$ cat src/rtl/pc_reg_stack.sv
// pc_reg_stack: program-counter register with increment, absolute load, relative
// branch and a CALL/RET return-address stack. One op per enabled clock.
// All outputs come from registers.
//
// Ports
//   clk_i        rising-edge clock
//   rst_ni       asynchronous active-low reset
//   en_i         op enable; 0 holds pc, sp, stack and err (clr_err_i still acts)
//   op_i         operation code (HOLD, INC, LOAD, BRANCH, CALL, RET, 2 illegal)
//   l_value_i    absolute target for LOAD and CALL
//   offset_i     two's-complement displacement for BRANCH
//   clr_err_i    synchronous clear of the sticky error flag
//   pc_o         current program counter (instruction-fetch address)
//   sp_o         number of occupied return-stack entries
//   stk_full_o   sp_o == Depth
//   stk_empty_o  sp_o == 0
//   err_o        sticky overflow / underflow / illegal-op flag
module pc_reg_stack #(
   parameter int unsigned Width   = 6,
   parameter int unsigned Step    = 1,
   parameter int unsigned ResetPc = 0,
   parameter int unsigned Depth   = 4
) (
   input  logic                       clk_i,
   input  logic                       rst_ni,
   input  logic                       en_i,
   input  logic [2:0]                 op_i,
   input  logic [Width-1:0]           l_value_i,
   input  logic [Width-1:0]           offset_i,
   input  logic                       clr_err_i,
   output logic [Width-1:0]           pc_o,
   output logic [$clog2(Depth+1)-1:0] sp_o,
   output logic                       stk_full_o,
   output logic                       stk_empty_o,
   output logic                       err_o
);

   localparam int unsigned SpW   = $clog2(Depth + 1);
   localparam int unsigned AddrW = (Depth > 1) ? $clog2(Depth) : 1;

   typedef enum logic [2:0] {
      OpHold   = 3'b000,
      OpInc    = 3'b001,
      OpLoad   = 3'b010,
      OpBranch = 3'b011,
      OpCall   = 3'b100,
      OpRet    = 3'b101
   } op_e;

   logic [Width-1:0] pc_q, pc_d;
   logic [SpW-1:0]   sp_q, sp_d;
   logic             err_q, err_d;
   logic             full, empty;
   logic             push, set_err;
   logic [Width-1:0] pc_next_seq;
   logic [AddrW-1:0] wr_idx, rd_idx;

   // Return-address storage; contents are don't-care after reset, so no reset.
   logic [Width-1:0] stack_q [2**AddrW];

   assign full        = (sp_q == SpW'(Depth));
   assign empty       = (sp_q == '0);
   assign pc_next_seq = pc_q + Width'(Step);
   assign wr_idx      = AddrW'(sp_q);
   assign rd_idx      = AddrW'(sp_q - SpW'(1));

   always_comb begin
      pc_d    = pc_q;
      sp_d    = sp_q;
      push    = 1'b0;
      set_err = 1'b0;
      if (en_i) begin
         case (op_i)
            OpHold:   ;
            OpInc:    pc_d = pc_next_seq;
            OpLoad:   pc_d = l_value_i;
            OpBranch: pc_d = pc_q + offset_i;
            OpCall: begin
               if (full) begin
                  set_err = 1'b1;
               end else begin
                  push = 1'b1;
                  sp_d = sp_q + SpW'(1);
                  pc_d = l_value_i;
               end
            end
            OpRet: begin
               if (empty) begin
                  set_err = 1'b1;
               end else begin
                  sp_d = sp_q - SpW'(1);
                  pc_d = stack_q[rd_idx];
               end
            end
            default:  set_err = 1'b1;
         endcase
      end
      // A new error beats a clear in the same cycle.
      if (set_err) begin
         err_d = 1'b1;
      end else if (clr_err_i) begin
         err_d = 1'b0;
      end else begin
         err_d = err_q;
      end
   end

   always_ff @(posedge clk_i or negedge rst_ni) begin
      if (!rst_ni) begin
         pc_q  <= Width'(ResetPc);
         sp_q  <= '0;
         err_q <= 1'b0;
      end else begin
         pc_q  <= pc_d;
         sp_q  <= sp_d;
         err_q <= err_d;
      end
   end

   always_ff @(posedge clk_i) begin
      if (push) begin
         stack_q[wr_idx] <= pc_next_seq;
      end
   end

   assign pc_o        = pc_q;
   assign sp_o        = sp_q;
   assign stk_full_o  = full;
   assign stk_empty_o = empty;
   assign err_o       = err_q;

endmodule

$ cat config.mk
export PLATFORM = ihp-sg13g2
export DESIGN_NAME = pc_reg_stack
export DESIGN_NICKNAME = d
export VERILOG_FILES = /design/src/rtl/pc_reg_stack.sv
export SDC_FILE = /design/constraint.sdc
export NUM_CORES = 1
export LEC_CHECK = 0
export BUFFER_PORTS_ARGS = -buffer_cell sg13g2_buf_1
export CORE_UTILIZATION = 54
export DETAILED_ROUTE_END_ITERATION = 10
export PLACE_DENSITY = 0.73
export SKIP_LAST_GASP = 1
export SLEW_MARGIN = 40
export SYNTH_ARGS = -nofsm -noshare
export SYNTH_HDL_FRONTEND = slang
export SYNTH_SLANG_ARGS = --single-unit
$ cat constraint.sdc
create_clock -name clk_i -period 2.45 [get_ports clk_i]
set_input_delay 0.1225 -clock clk_i [delete_from_list [all_inputs] [get_ports clk_i]]
set_output_delay 0.1225 -clock clk_i [all_outputs]
set_load 0.02 [all_outputs]
### After elaboration in Yosys (flattened, before gate mapping)

Memory sizes are Yosys's and may differ from the RTL's.
Cells that the tools add are included.

* memories kept: 1
* output and inout port bits: 12
* bits in read-only memories: 0
* word-level logic and storage cells: 41
* bits in latches: 0
* input port bits: 19
* register bits: 10
* bits in writable memories: 24

* mux-type cells: 17
* reduce and logical (&&, ||, !) cells: 8
* $lt $le $gt $ge: 0
* add/subtract/negate cells: 4
* eq/ne operators: 8
* divide/modulo/power cells: 0
* bitwise operators: 0
* shifts and indexed selects: 0
* multiply operators: 0

Memory list
* stack_q: words 4, bits a word 6, read ports 1, clocked after Yosys merged registers in 0, wr ports 1, RTL line 59 `logic [Width-1:0] stack_q [2**AddrW];`

Operators with widths (count)
* $pmux W6 S5: 1
* $mux W6: 2
* $mux W1: 10
* $eq A3 B3 Y1 const B: 3
* $reduce_and A4 Y1: 2
* $add A6 B1 Y6 const B: 1
* $add A6 B6 Y6: 1
* $eq A3 B2 Y1 const B: 2
* $logic_not A3 Y1: 2
* $mux W3: 2
* $pmux W3 S2: 1
* $reduce_bool A5 Y1: 1
* $ne A2 B2 Y1 const B: 2
* $reduce_bool A2 Y1: 2
* $reduce_or A4 Y1: 1
* $add A3 B1 Y3 const B: 1
* $eq A3 B1 Y1 const B: 1
* $pmux W1 S3: 1
* $sub A3 B1 Y3 const B: 1

### Depth between registers and ports, before layout

Gate-level depths: netlist of run 1.

* depth in word-level cells: 6
* mapped depth: 8
* depth with buffers taken out: 6

### Worst setup path before layout of run 1

Ideal clock, no wire load.

* kind: register to register
* from: register pc_q[2] (netlist: pc_o[2])
* to: register pc_q[5] (netlist: pc_o[5])
* path buffers: 1
* required time: 2.319 ns
* period minus slack after synthesis: 1.202 ns
* library setup time: 0.131 ns
* path slack: 1.248 ns
* cell stages (with the launch flop): 8
* data arrival time: 1.072 ns
* path through: dfrbpq_1 > buf_8 > and4_1 > nand2_1 > xnor2_1 > a21oi_1 > nor4_1 > a22oi_1

* longest elaborated chain between the ends: 2
* elaborated cells on any way between the ends: 3
* those cells by class: 2 x add/sub; 1 x mux

RTL lines
* from (decl): RTL line 50 `logic [Width-1:0] pc_q, pc_d;`
* from (signal assigned): RTL line 110 `pc_q <= Width'(ResetPc);`
* from (signal assigned): RTL line 114 `pc_q <= pc_d;`
* $add A6 B6 Y6 or $add A6 B1 Y6 (tied branches): RTL line 77, 63
* $pmux W6 S5 *: RTL line 73 `case (op_i)`

Every way passes the cells marked *; elsewhere a longest branch is shown, timed or not.
A chain may end at the register's enable or synchronous reset.

### Worst setup path in the final report of run 1

* from: register sp_q[0] (netlist: sp_o[0])
* to: register pc_q[5] (netlist: pc_o[5])

* longest elaborated chain between the ends: 4
* elaborated cells on any way between the ends: 9
* those cells by class: 1 x add/sub; 3 x eq/ne; 2 x mux; 2 x reduce/logical; 1 x memory

RTL lines
* from (decl): RTL line 51 `logic [SpW-1:0] sp_q, sp_d;`
* from (signal assigned): RTL line 115 `sp_q <= sp_d;`
* $sub A3 B1 Y3
* $mem_v2 Z4 W6
* $mux W6: RTL line 88 `if (empty) begin`
* $pmux W6 S5: RTL line 73

Several ways; a longest one is shown, not always the timed one. The select of a mux whose other input is x is not followed.

==> results of run 1 <==
synthesized netlist by cell type (all sizes together), types with 5 or more instances:
master | count | share of area (%)
buf | 18 | 6.8
nor3 | 9 | 2.1
mux2 | 11 | 4.8
nand3 | 5 | 1.1
nor2b | 5 | 1.2
nand2 | 19 | 3.3
xnor2 | 5 | 1.7
and2 | 8 | 1.8
dfrbpq | 34 | 40
a21o | 8 | 2.4
o21ai | 16 | 3.5
inv | 12 | 1.7
nor2 | 40 | 7.5
a21oi | 29 | 6.9
a221oi | 10 | 3.5
a22oi | 7 | 1.8
worst max-delay path, stage by stage, from the launching register on:
cell and delay (ps):
dfrbpq_1 210, buf_1 170, or2_1 150, o21ai_1 70, a221oi_1 330, buf_1 200
inv_4 60, nor4_1 160, a22oi_1 80
logic make-up (layout without fill, tap and decap cells):
logic type | count (synthesis) | count (layout) | synth area share [%]
DFF | 34 | 34 | 39.69
other | 1 | 24 | 0.1729
xor gates and xnor gates | 9 | 9 | 3.113
AOI/OAI and AO/OA | 70 | 70 | 18.07
buffers and inverters | 30 | 77 | 8.518
muxes | 15 | 15 | 8.388
and+or+nand+nor | 104 | 104 | 22.05
per-layer routing:
| layer | part of all wire (%) | track usage [%] |
|---|---|---|
| Metal5 | 0.12 | 0 |
| Metal4 | 3.6 | 0 |
| Metal3 | 44 | 11.01 |
| Metal2 | 52 | 17.60 |
stage by stage:
stage | hold slack (ps) | util (%)
finish | 42.66 | 63.02
global route | 34.22 | 63.02
CTS | 33.06 | 63.02
detailed placement | 271.0 | 60.78
global placement | 274.2 | 60.78
floorplan | 203.7 | -
final cells by class:
type | instances | area (sq um) | share of cell area [%]
Clock buffer | 9 | 130.6 | 2.838
Clock inverter | 6 | 32.66 | 0.7095
Inverter | 12 | 70.76 | 1.537
Multi-Input combinational cell | 198 | 2166 | 47.06
Sequential cell | 34 | 1666 | 36.18
Tie cell | 24 | 174.2 | 3.784
Timing Repair Buffer | 50 | 362.9 | 7.883
sequential cells by signal, indices dropped and copies added, names as in the netlist:
signal   cells
err_o        1
stack_q     24
sp_o         3
pc_o         6
power breakdown:
group	internal, mW	total [mW]	switching, mW
logic	0.270	0.610	0.340
registers	1.06	1.14	0.0871
clock network	0.142	0.275	0.133
final timing paths:
| check | slack (ps) | end | startpoint |
|---|---|---|---|
| max in group asynchronous | 2030 | sp_o[2]$_DFFE_PN0P_ | rst_ni |
| max | 910 | pc_o[5]$_DFFE_PN0P_ | sp_o[0]$_DFFE_PN0P_ |
| max reg2reg | 910 | pc_o[5]$_DFFE_PN0P_ | sp_o[0]$_DFFE_PN0P_ |
| min reg2reg | 290 | err_o$_DFFE_PN0P_ | err_o$_DFFE_PN0P_ |
| min in group asynchronous | 100 | pc_o[5]$_DFFE_PN0P_ | rst_ni |
| min | 40 | err_o$_DFFE_PN0P_ | clr_err_i |
==> impl_metrics.yaml, run 1 <==
cts:
  root_buffer: "buf_4"
  cts-htree-levels: 3
  cts_resized: 0
  postCtsHoldBufs: 0
  cts.sinks: 34
  clkTransAtPathRegs_ps: 40
  clk_latency_ps: 220
  cts_setup_buffers: 0
  cts_inserted_buffers: 9
  cts_buffer_depth: 2
  tritoncts: "done"
floorplan:
  dieWidth_um: 123.2
  die_h_um: 123.2
  core_area_sq_um: 7305
  rows: 22
  io_pins: 31
  dieArea_sq_um: 15170
  taps: 0
  start_util_pct: 57.45
layout:
  final_cells: 333
  syn2layout_area_growth_pct: 9.684
  diodes: 0
  stdcell_area_sq_um: 4603
  final_common_cell: "buf_1"
  mostFrequentLayoutCells: "buf_1 (50), dfrbpq_1 (34), nor2_1 (33)"
  drive_above_1_share_pct: 8.108
  nets: 348
  fill_cells: 396
route:
  drt-vias-per-instance: 6.069
  wl_metal3_um: 3241
  drt-total-wl_um: 7316
  drt_first_pass_iters: 4
  drt_iter0_drc: 124
  postRouteAntennaNets: 0
  dr_wl_metal4_um: 263
  drc: 0
  wl_metal2_um: 3802
  post_drt_wl_per_cell_um: 21.97
  vias: 2021
sta:
  drv_fanout: 0
  setup_tns_ps: 0
  slew_headroom_pct: 86.42
  fin_crit_ps: 1535
  fin_skew_ps: 3.200
  final_max_slew_viol_count: 0
  finalHoldViolations: 0
  rsz0062_at_grt: "false"
  finalCritPeriodShare_pct: 62.67
  setup-violations-final: 0
  setup_ws_ps: 914.6
  tightest_slew_ps: 340.6
  fmax_mhz: 651.3
power_and_ir_drop:
  vdd_drop_max_mv: 3.951
  p_leak_nw: 187.3
  p_per_area_nw_per_um2: 440.5
  p_total_mw: 2.028
flow_run:
  drv_cap: 0
place:
  placed_area_sq_um: 4440
  dp_hpwl_um: 5797
  place.gp.congestion: 0.4606
  dp_slack_ps: 935.0
  dpl.cell_count: 318
  io_buffers: 30
synthesis:
  ys_ff_latch: 34
  syn_avg_cell_area_sq_um: 15.96
  synthFlopType: "dfrbpq_1"
  synth_cell_types: 37
  yosys_warnings: 1
  syn-cell-area_sq_um: 4197
  synth_seq_area_share_pct: 39.69
  synthCells: 263
min_path:
  hold_class: "in -> reg"
  min_path_cells: 2
global_route:
  grt_start_max_net_pins: 9
  grt_pass1_vias: 2068
  antenna_found_initial: 0
  grt_overflow: 0
  grt_pass1_wl_um: 12130
  gr-usage-all-layers_pct: 6.949
status:
  outcome: "finished, final reports clean"
setup_path:
  end_kind: "register"
  arrival_ps: 1630
  cp-start-kind: "register"
  crit_type: "reg -> reg"
  r2r_cells: 8
  required_ps: 2550
  path_max_fanout: 8
Power figures use the tool's default switching activity.
==> inputs of run 2 (changes only) <==
--- a/config.mk
+++ b/config.mk
@@ -5,10 +5,11 @@
 export SDC_FILE = /design/constraint.sdc
 export NUM_CORES = 1
 export LEC_CHECK = 0
+export ABC_AREA = 1
 export BUFFER_PORTS_ARGS = -buffer_cell sg13g2_buf_1
-export CORE_UTILIZATION = 54
+export CORE_UTILIZATION = 51
 export DETAILED_ROUTE_END_ITERATION = 10
-export PLACE_DENSITY = 0.73
+export PLACE_DENSITY = 0.74
 export SKIP_LAST_GASP = 1
 export SLEW_MARGIN = 40
 export SYNTH_ARGS = -nofsm -noshare
==> constraint.sdc (replaced) <==
create_clock -name clk_i -period 1.4 [get_ports clk_i]
set_input_delay 0.07 -clock clk_i [delete_from_list [all_inputs] [get_ports clk_i]]
set_output_delay 0.07 -clock clk_i [all_outputs]
set_load 0.02 [all_outputs]
==> impl_metrics.yaml, run 2 <==
status:
  outcome: "finished, final reports clean"
synthesis:
  synth_most_common_cell: "dfrbpq_1"
  syn_avg_cell_area_sq_um: 16.26
  synth_cell_types: 24
  synthFlopType: "dfrbpq_1"
  synthTopCellsByArea: "dfrbpq_1 (48%), mux2_1 (6.3%), a22oi_1 (6.0%)"
  ys_ff_latch: 34
  syn-cell-area_sq_um: 3447
  yosys_warnings: 1
  synth_top_area_share_pct: 48.33
  synthCells: 212
  synth_seq_area_share_pct: 48.33
  synth_area_leader_cell: "dfrbpq_1"
  synth_common_cells: "dfrbpq_1 (34), nand2_1 (25), a22oi_1 (19), o21ai_1 (17)"
cts:
  cts_setup_buffers: 0
  cts.sinks: 34
  cts-htree-levels: 3
  cts_inserted_buffers: 9
  clk_latency_ps: 230
  clkTransAtPathRegs_ps: 40
  tritoncts: "done"
  cts_buffer_depth: 2
  root_buffer: "buf_4"
setup_path:
  crit_type: "reg -> reg"
  path_max_fanout: 8
  r2r_cells: 9
  end_kind: "register"
  arrival_ps: 1300
  rr_endpoint: "pc_o[2]$_DFFE_PN0P_"
  required_ps: 1510
  r2r-start: "sp_o[0]$_DFFE_PN0P_"
  r2r_setup_slack_ps: 210
  cp-start-kind: "register"
power_and_ir_drop:
  vdd_drop_max_mv: 11.24
  combPwrFrac_pct: 29.6
  seq_power_share_pct: 56.9
  p_per_area_nw_per_um2: 913.9
  power.internal_mw: 2.587
  switching_share_pct: 30.12
  pwr-share-clk_pct: 13.5
  p_leak_nw: 165.3
  p_sw_mw: 1.115
layout:
  drive_above_1_share_pct: 12.80
  fill_cells: 371
  top_register: "stack_q"
  mostFrequentLayoutCells: "buf_1 (40), dfrbpq_1 (34), nand2_1 (25)"
  syn2layout_area_growth_pct: 17.53
  nets: 304
  multi_input_area_sq_um: 1617
  final_core_util_pct: 62.55
  diodes: 0
  regArea_sq_um: 1666
  stdcell_area_sq_um: 4052
  final_common_cell: "buf_1"
  largest_reg_flops: 24
global_route:
  grt_start_max_net_pins: 9
  grt_overflow: 0
  gr-usage-all-layers_pct: 6.813
  grt_pass1_wl_um: 10120
  grt_pass1_vias: 1700
  antenna_found_initial: 0
floorplan:
  die_h_um: 117.2
  core_area_sq_um: 6477
  start_util_pct: 53.22
  io_pins: 31
  dieWidth_um: 117.2
  rows: 21
  taps: 0
  dieArea_sq_um: 13740
route:
  wl_metal2_um: 3468
  wl_metal3_um: 2723
  drt-total-wl_um: 6387
  postRouteAntennaNets: 0
  drt_first_pass_iters: 4
  dr_wl_metal4_um: 196
  drt-vias-per-instance: 5.713
  drc: 0
  vias: 1651
  drt_iter0_drc: 134
  post_drt_wl_per_cell_um: 22.10
sta:
  rsz0062_at_grt: "false"
  finalCritPeriodShare_pct: 84.93
  tightest_slew_ps: 270.9
  setup_ws_ps: 211.0
  drv_fanout: 0
  setup-violations-final: 0
  setup_tns_ps: 0
  slew_headroom_pct: 89.20
  finalHoldViolations: 0
  final_max_slew_viol_count: 0
  fin_skew_ps: 3.307
  fmax_mhz: 841.0
  fin_crit_ps: 1189
min_path:
  hold_class: "in -> async"
place:
  placed_area_sq_um: 3872
  io_buffers: 30
  dp_slack_ps: 208.3
  dp_hpwl_um: 4938
  place.gp.congestion: 0.4771
flow_run:
  drv_cap: 0
## run 2: per-layer routing
| metal | GRT usage [%] | vias up | part of all wire [%] |
|---|---|---|---|
| Metal5 | 0 | - | 0 |
| Metal4 | 0 | 0 | 3.1 |
| Metal3 | 10.16 | 38 | 43 |
| Metal2 | 18.14 | 739 | 54 |
| Metal1 | - | 874 | - |
## run 2: layout make-up
cell class              count  share of cell area, %
flip-flops and latches     34                  41.11
multi-input cells         155                  39.90
repair buffers             41                  7.568
tie cells                  24                  4.299
clock buffers               9                  3.224
inverters                  20                  3.090
clock inverters             6                 0.8061
## run 2: cell families (layout without fill, tap and decap cells)
family | Yosys count | count (layout) | share of synthesized area, %
xor gates and xnor gates | 13 | 13 | 5.475
AOI/OAI and AO/OA | 53 | 53 | 15.09
and+or+nand+nor | 77 | 77 | 20.00
buffers and inverters | 22 | 76 | 4.580
other | 1 | 24 | 0.2106
DFF | 34 | 34 | 48.33
muxes | 12 | 12 | 6.317
## run 2: timing repair
item	in CTS	in global routing
setup endpoints to repair	0	0
resized for setup	0	0
hold endpoints to repair	1	0
hold buffers	1	0
## run 2: through the flow
step / hold WS, ps / cells / total power [mW]
floorplan: 151.2 / 235 / 2.885
global placement: 236.1 / 273 / 3.192
detailed placement: 235.3 / 273 / 3.217
CTS: 33.59 / 289 / 3.724
global route: 28.47 / 289 / 3.923
finish: 36.13 / 289 / 3.703
## run 2: worst max-delay path by stage
stage                                          to  slack, ps                 from
after CTS                     pc_o[2]$_DFFE_PN0P_        210  sp_o[0]$_DFFE_PN0P_
after floorplan               pc_o[5]$_DFFE_PN0P_        270  sp_o[0]$_DFFE_PN0P_
after detailed placement  stack_q[2][0]$_DFFE_PP_        210              op_i[2]
after global routing          pc_o[2]$_DFFE_PN0P_        100  sp_o[0]$_DFFE_PN0P_
after global placement    stack_q[2][0]$_DFFE_PP_        250              op_i[2]
final                         pc_o[2]$_DFFE_PN0P_        210  sp_o[0]$_DFFE_PN0P_
## run 2: critical path, cell delays in order, from the launching register on
cell and delay, ps:
dfrbpq_1 230, nor2_2 130, inv_4 50, nor2b_2 40, nand2_2 50, nand2_2 60
nor3_2 190, buf_1 170, and2_1 110, a22oi_1 50
## run 2: power groups by stage
stage          sequential (mW)  combinational (mW)  clock (mW)
2_1_floorplan             2.13               0.757           0
3_3_place_gp              2.11                1.08           0
3_5_place_dp              2.12                1.09           0
4_1_cts                   2.11                1.10       0.509
5_1_grt                   2.14                1.23       0.550
6_report                  2.11                1.10       0.498
==> inputs of run 3 (changes only) <==
--- a/config.mk
+++ b/config.mk
@@ -5,11 +5,11 @@
 export SDC_FILE = /design/constraint.sdc
 export NUM_CORES = 1
 export LEC_CHECK = 0
-export ABC_AREA = 1
+export ABC_AREA = 0
 export BUFFER_PORTS_ARGS = -buffer_cell sg13g2_buf_1
-export CORE_UTILIZATION = 51
+export CORE_UTILIZATION = 54
 export DETAILED_ROUTE_END_ITERATION = 10
-export PLACE_DENSITY = 0.74
+export PLACE_DENSITY = 0.73
 export SKIP_LAST_GASP = 1
 export SLEW_MARGIN = 40
 export SYNTH_ARGS = -nofsm -noshare
==> constraint.sdc (replaced) <==
create_clock -name clk_i -period 1.2 [get_ports clk_i]
set_input_delay 0.06 -clock clk_i [delete_from_list [all_inputs] [get_ports clk_i]]
set_output_delay 0.06 -clock clk_i [all_outputs]
set_load 0.02 [all_outputs]
==> impl_metrics.yaml, run 3 (synthesis results as in run 1) <==
route:
  drt-total-wl_um: 7579
  drt_first_pass_iters: 4
  vias: 2123
  post_drt_wl_per_cell_um: 21.29
  drc: 0
  drt-vias-per-instance: 5.963
  postRouteAntennaNets: 0
  drt_iter0_drc: 93
sta:
  fin_skew_ps: 6.029
  fin_hold_ws_ps: 40.38
  slew_headroom_pct: 90.43
  fmax_mhz: 858.3
  finalCritPeriodShare_pct: 97.09
  finalHoldViolations: 0
  final_max_slew_viol_count: 0
  tightest_slew_ps: 240.0
  rsz0062_at_grt: "true"
  setup-violations-final: 0
  setup_ws_ps: 34.86
  fin_crit_ps: 1165
  drv_fanout: 0
setup_path:
  path_max_fanout: 5
  slowest_delay_ps: 200
  worst_path_max_delay_cell: "dfrbpq_2"
  arrival_ps: 1250
  crit_chain: "a22oi_1, nor4_1, nor4_2, buf_1, a21o_1, nand4_1"
  rr_endpoint: "pc_o[4]$_DFFE_PN0P_"
  r2r-start: "pc_o[1]$_DFFE_PN0P_"
  end_kind: "register"
  crit_type: "reg -> reg"
  r2r_setup_slack_ps: 30
  cp-start-kind: "register"
  r2r_cells: 6
  required_ps: 1280
cts:
  root_buffer: "buf_4"
  cts.sinks: 34
  clkTransAtPathRegs_ps: 40
  cts-htree-levels: 3
  clk_latency_ps: 220
  cts_inserted_buffers: 9
  tritoncts: "done"
  cts_buffer_depth: 2
floorplan:
  io_pins: 31
  dieArea_sq_um: 15170
  dieWidth_um: 123.2
  core_area_sq_um: 7305
  taps: 0
  start_util_pct: 57.45
  die_h_um: 123.2
  rows: 22
place:
  place.gp.congestion: 0.4703
  io_buffers: 30
  dpl.cell_count: 334
  dp_slack_ps: 23.17
  dp_hpwl_um: 6001
  placed_area_sq_um: 4610
layout:
  nets: 371
  diodes: 0
  mostFrequentLayoutCells: "buf_1 (58), nor2_1 (32), dfrbpq_1 (29)"
  stdcell_area_sq_um: 4870
  drive_above_1_share_pct: 14.04
  final_common_cell: "buf_1"
  top_register: "stack_q"
  final_cells: 356
  syn2layout_area_growth_pct: 16.04
  fill_cells: 380
  largest_reg_flops: 24
  final_core_util_pct: 66.67
global_route:
  grt_overflow: 0
  grt_pass1_vias: 2183
  grt_start_max_net_pins: 9
  antenna_found_initial: 0
  grt_pass1_wl_um: 12840
  gr-usage-all-layers_pct: 7.233
status:
  outcome: "finished, final reports clean"
min_path:
  hold_class: "in -> async"
power_and_ir_drop:
  p_per_area_nw_per_um2: 878.8
  p_leak_nw: 175.9
  vdd_drop_max_mv: 8.543
flow_run:
  drv_cap: 0
[run 3: per-layer routing]
metal,routed length [um],global-route usage [%],up-vias
Metal2,4122,18.77,962
Metal4,245,0,0
Metal1,-,-,1112
Metal5,0,0,-
Metal3,3211,11.12,49
[run 3: metrics by stage]
stage,total power [mW],TNS (ps)
2_1_floorplan,3.388,0
3_3_place_gp,3.627,0
4_1_cts,4.240,0
5_1_grt,4.549,-215.4
3_5_place_dp,3.658,0
6_report,4.280,0
[run 3: power breakdown]
group	switching, mW	internal, mW
sequential	0.198	2.17
combinational	0.710	0.631
clock	0.284	0.290
total	1.19	3.09
[run 3: critical path, delay by kind of cell (launching register included)]
kind	cells	cell delay, ps
flops	1	200
buf+inv	1	110
simple gates	3	400
compound gates	2	300
[run 3: worst max-delay path by stage]
| stage | startpoint | endpoint | slack (ps) | cells after the start |
|---|---|---|---|---|
| after CTS | pc_o[3]$_DFFE_PN0P_ | pc_o[4]$_DFFE_PN0P_ | 10 | 6 |
| after detailed placement | pc_o[3]$_DFFE_PN0P_ | pc_o[4]$_DFFE_PN0P_ | 20 | 6 |
| after floorplan | pc_o[3]$_DFFE_PN0P_ | pc_o[5]$_DFFE_PN0P_ | 5 | 6 |
| final | pc_o[1]$_DFFE_PN0P_ | pc_o[4]$_DFFE_PN0P_ | 30 | 6 |
| after global routing | pc_o[1]$_DFFE_PN0P_ | pc_o[5]$_DFFE_PN0P_ | -80 | 6 |
| after global placement | pc_o[3]$_DFFE_PN0P_ | pc_o[4]$_DFFE_PN0P_ | 20 | 6 |
[run 3: cell type report]
cell class,instances,area [sq um],share of cell area (%)
tie cells,24,174.2,3.577
flip-flops and latches,34,1675,34.39
clock buffers,9,130.6,2.683
multi-input cells,198,2183,44.82
clock inverters,6,32.66,0.6706
inverters,12,70.76,1.453
repair buffers,73,604.2,12.41
[run 3: timing repair]
action,4_1_cts,5_1_grt
pin swaps,0,14
hold buffers,1,0
setup endpoints to repair,1,15
setup buffers,0,7
resized for setup,1,12
gates cloned,0,0
hold endpoints to repair,1,0
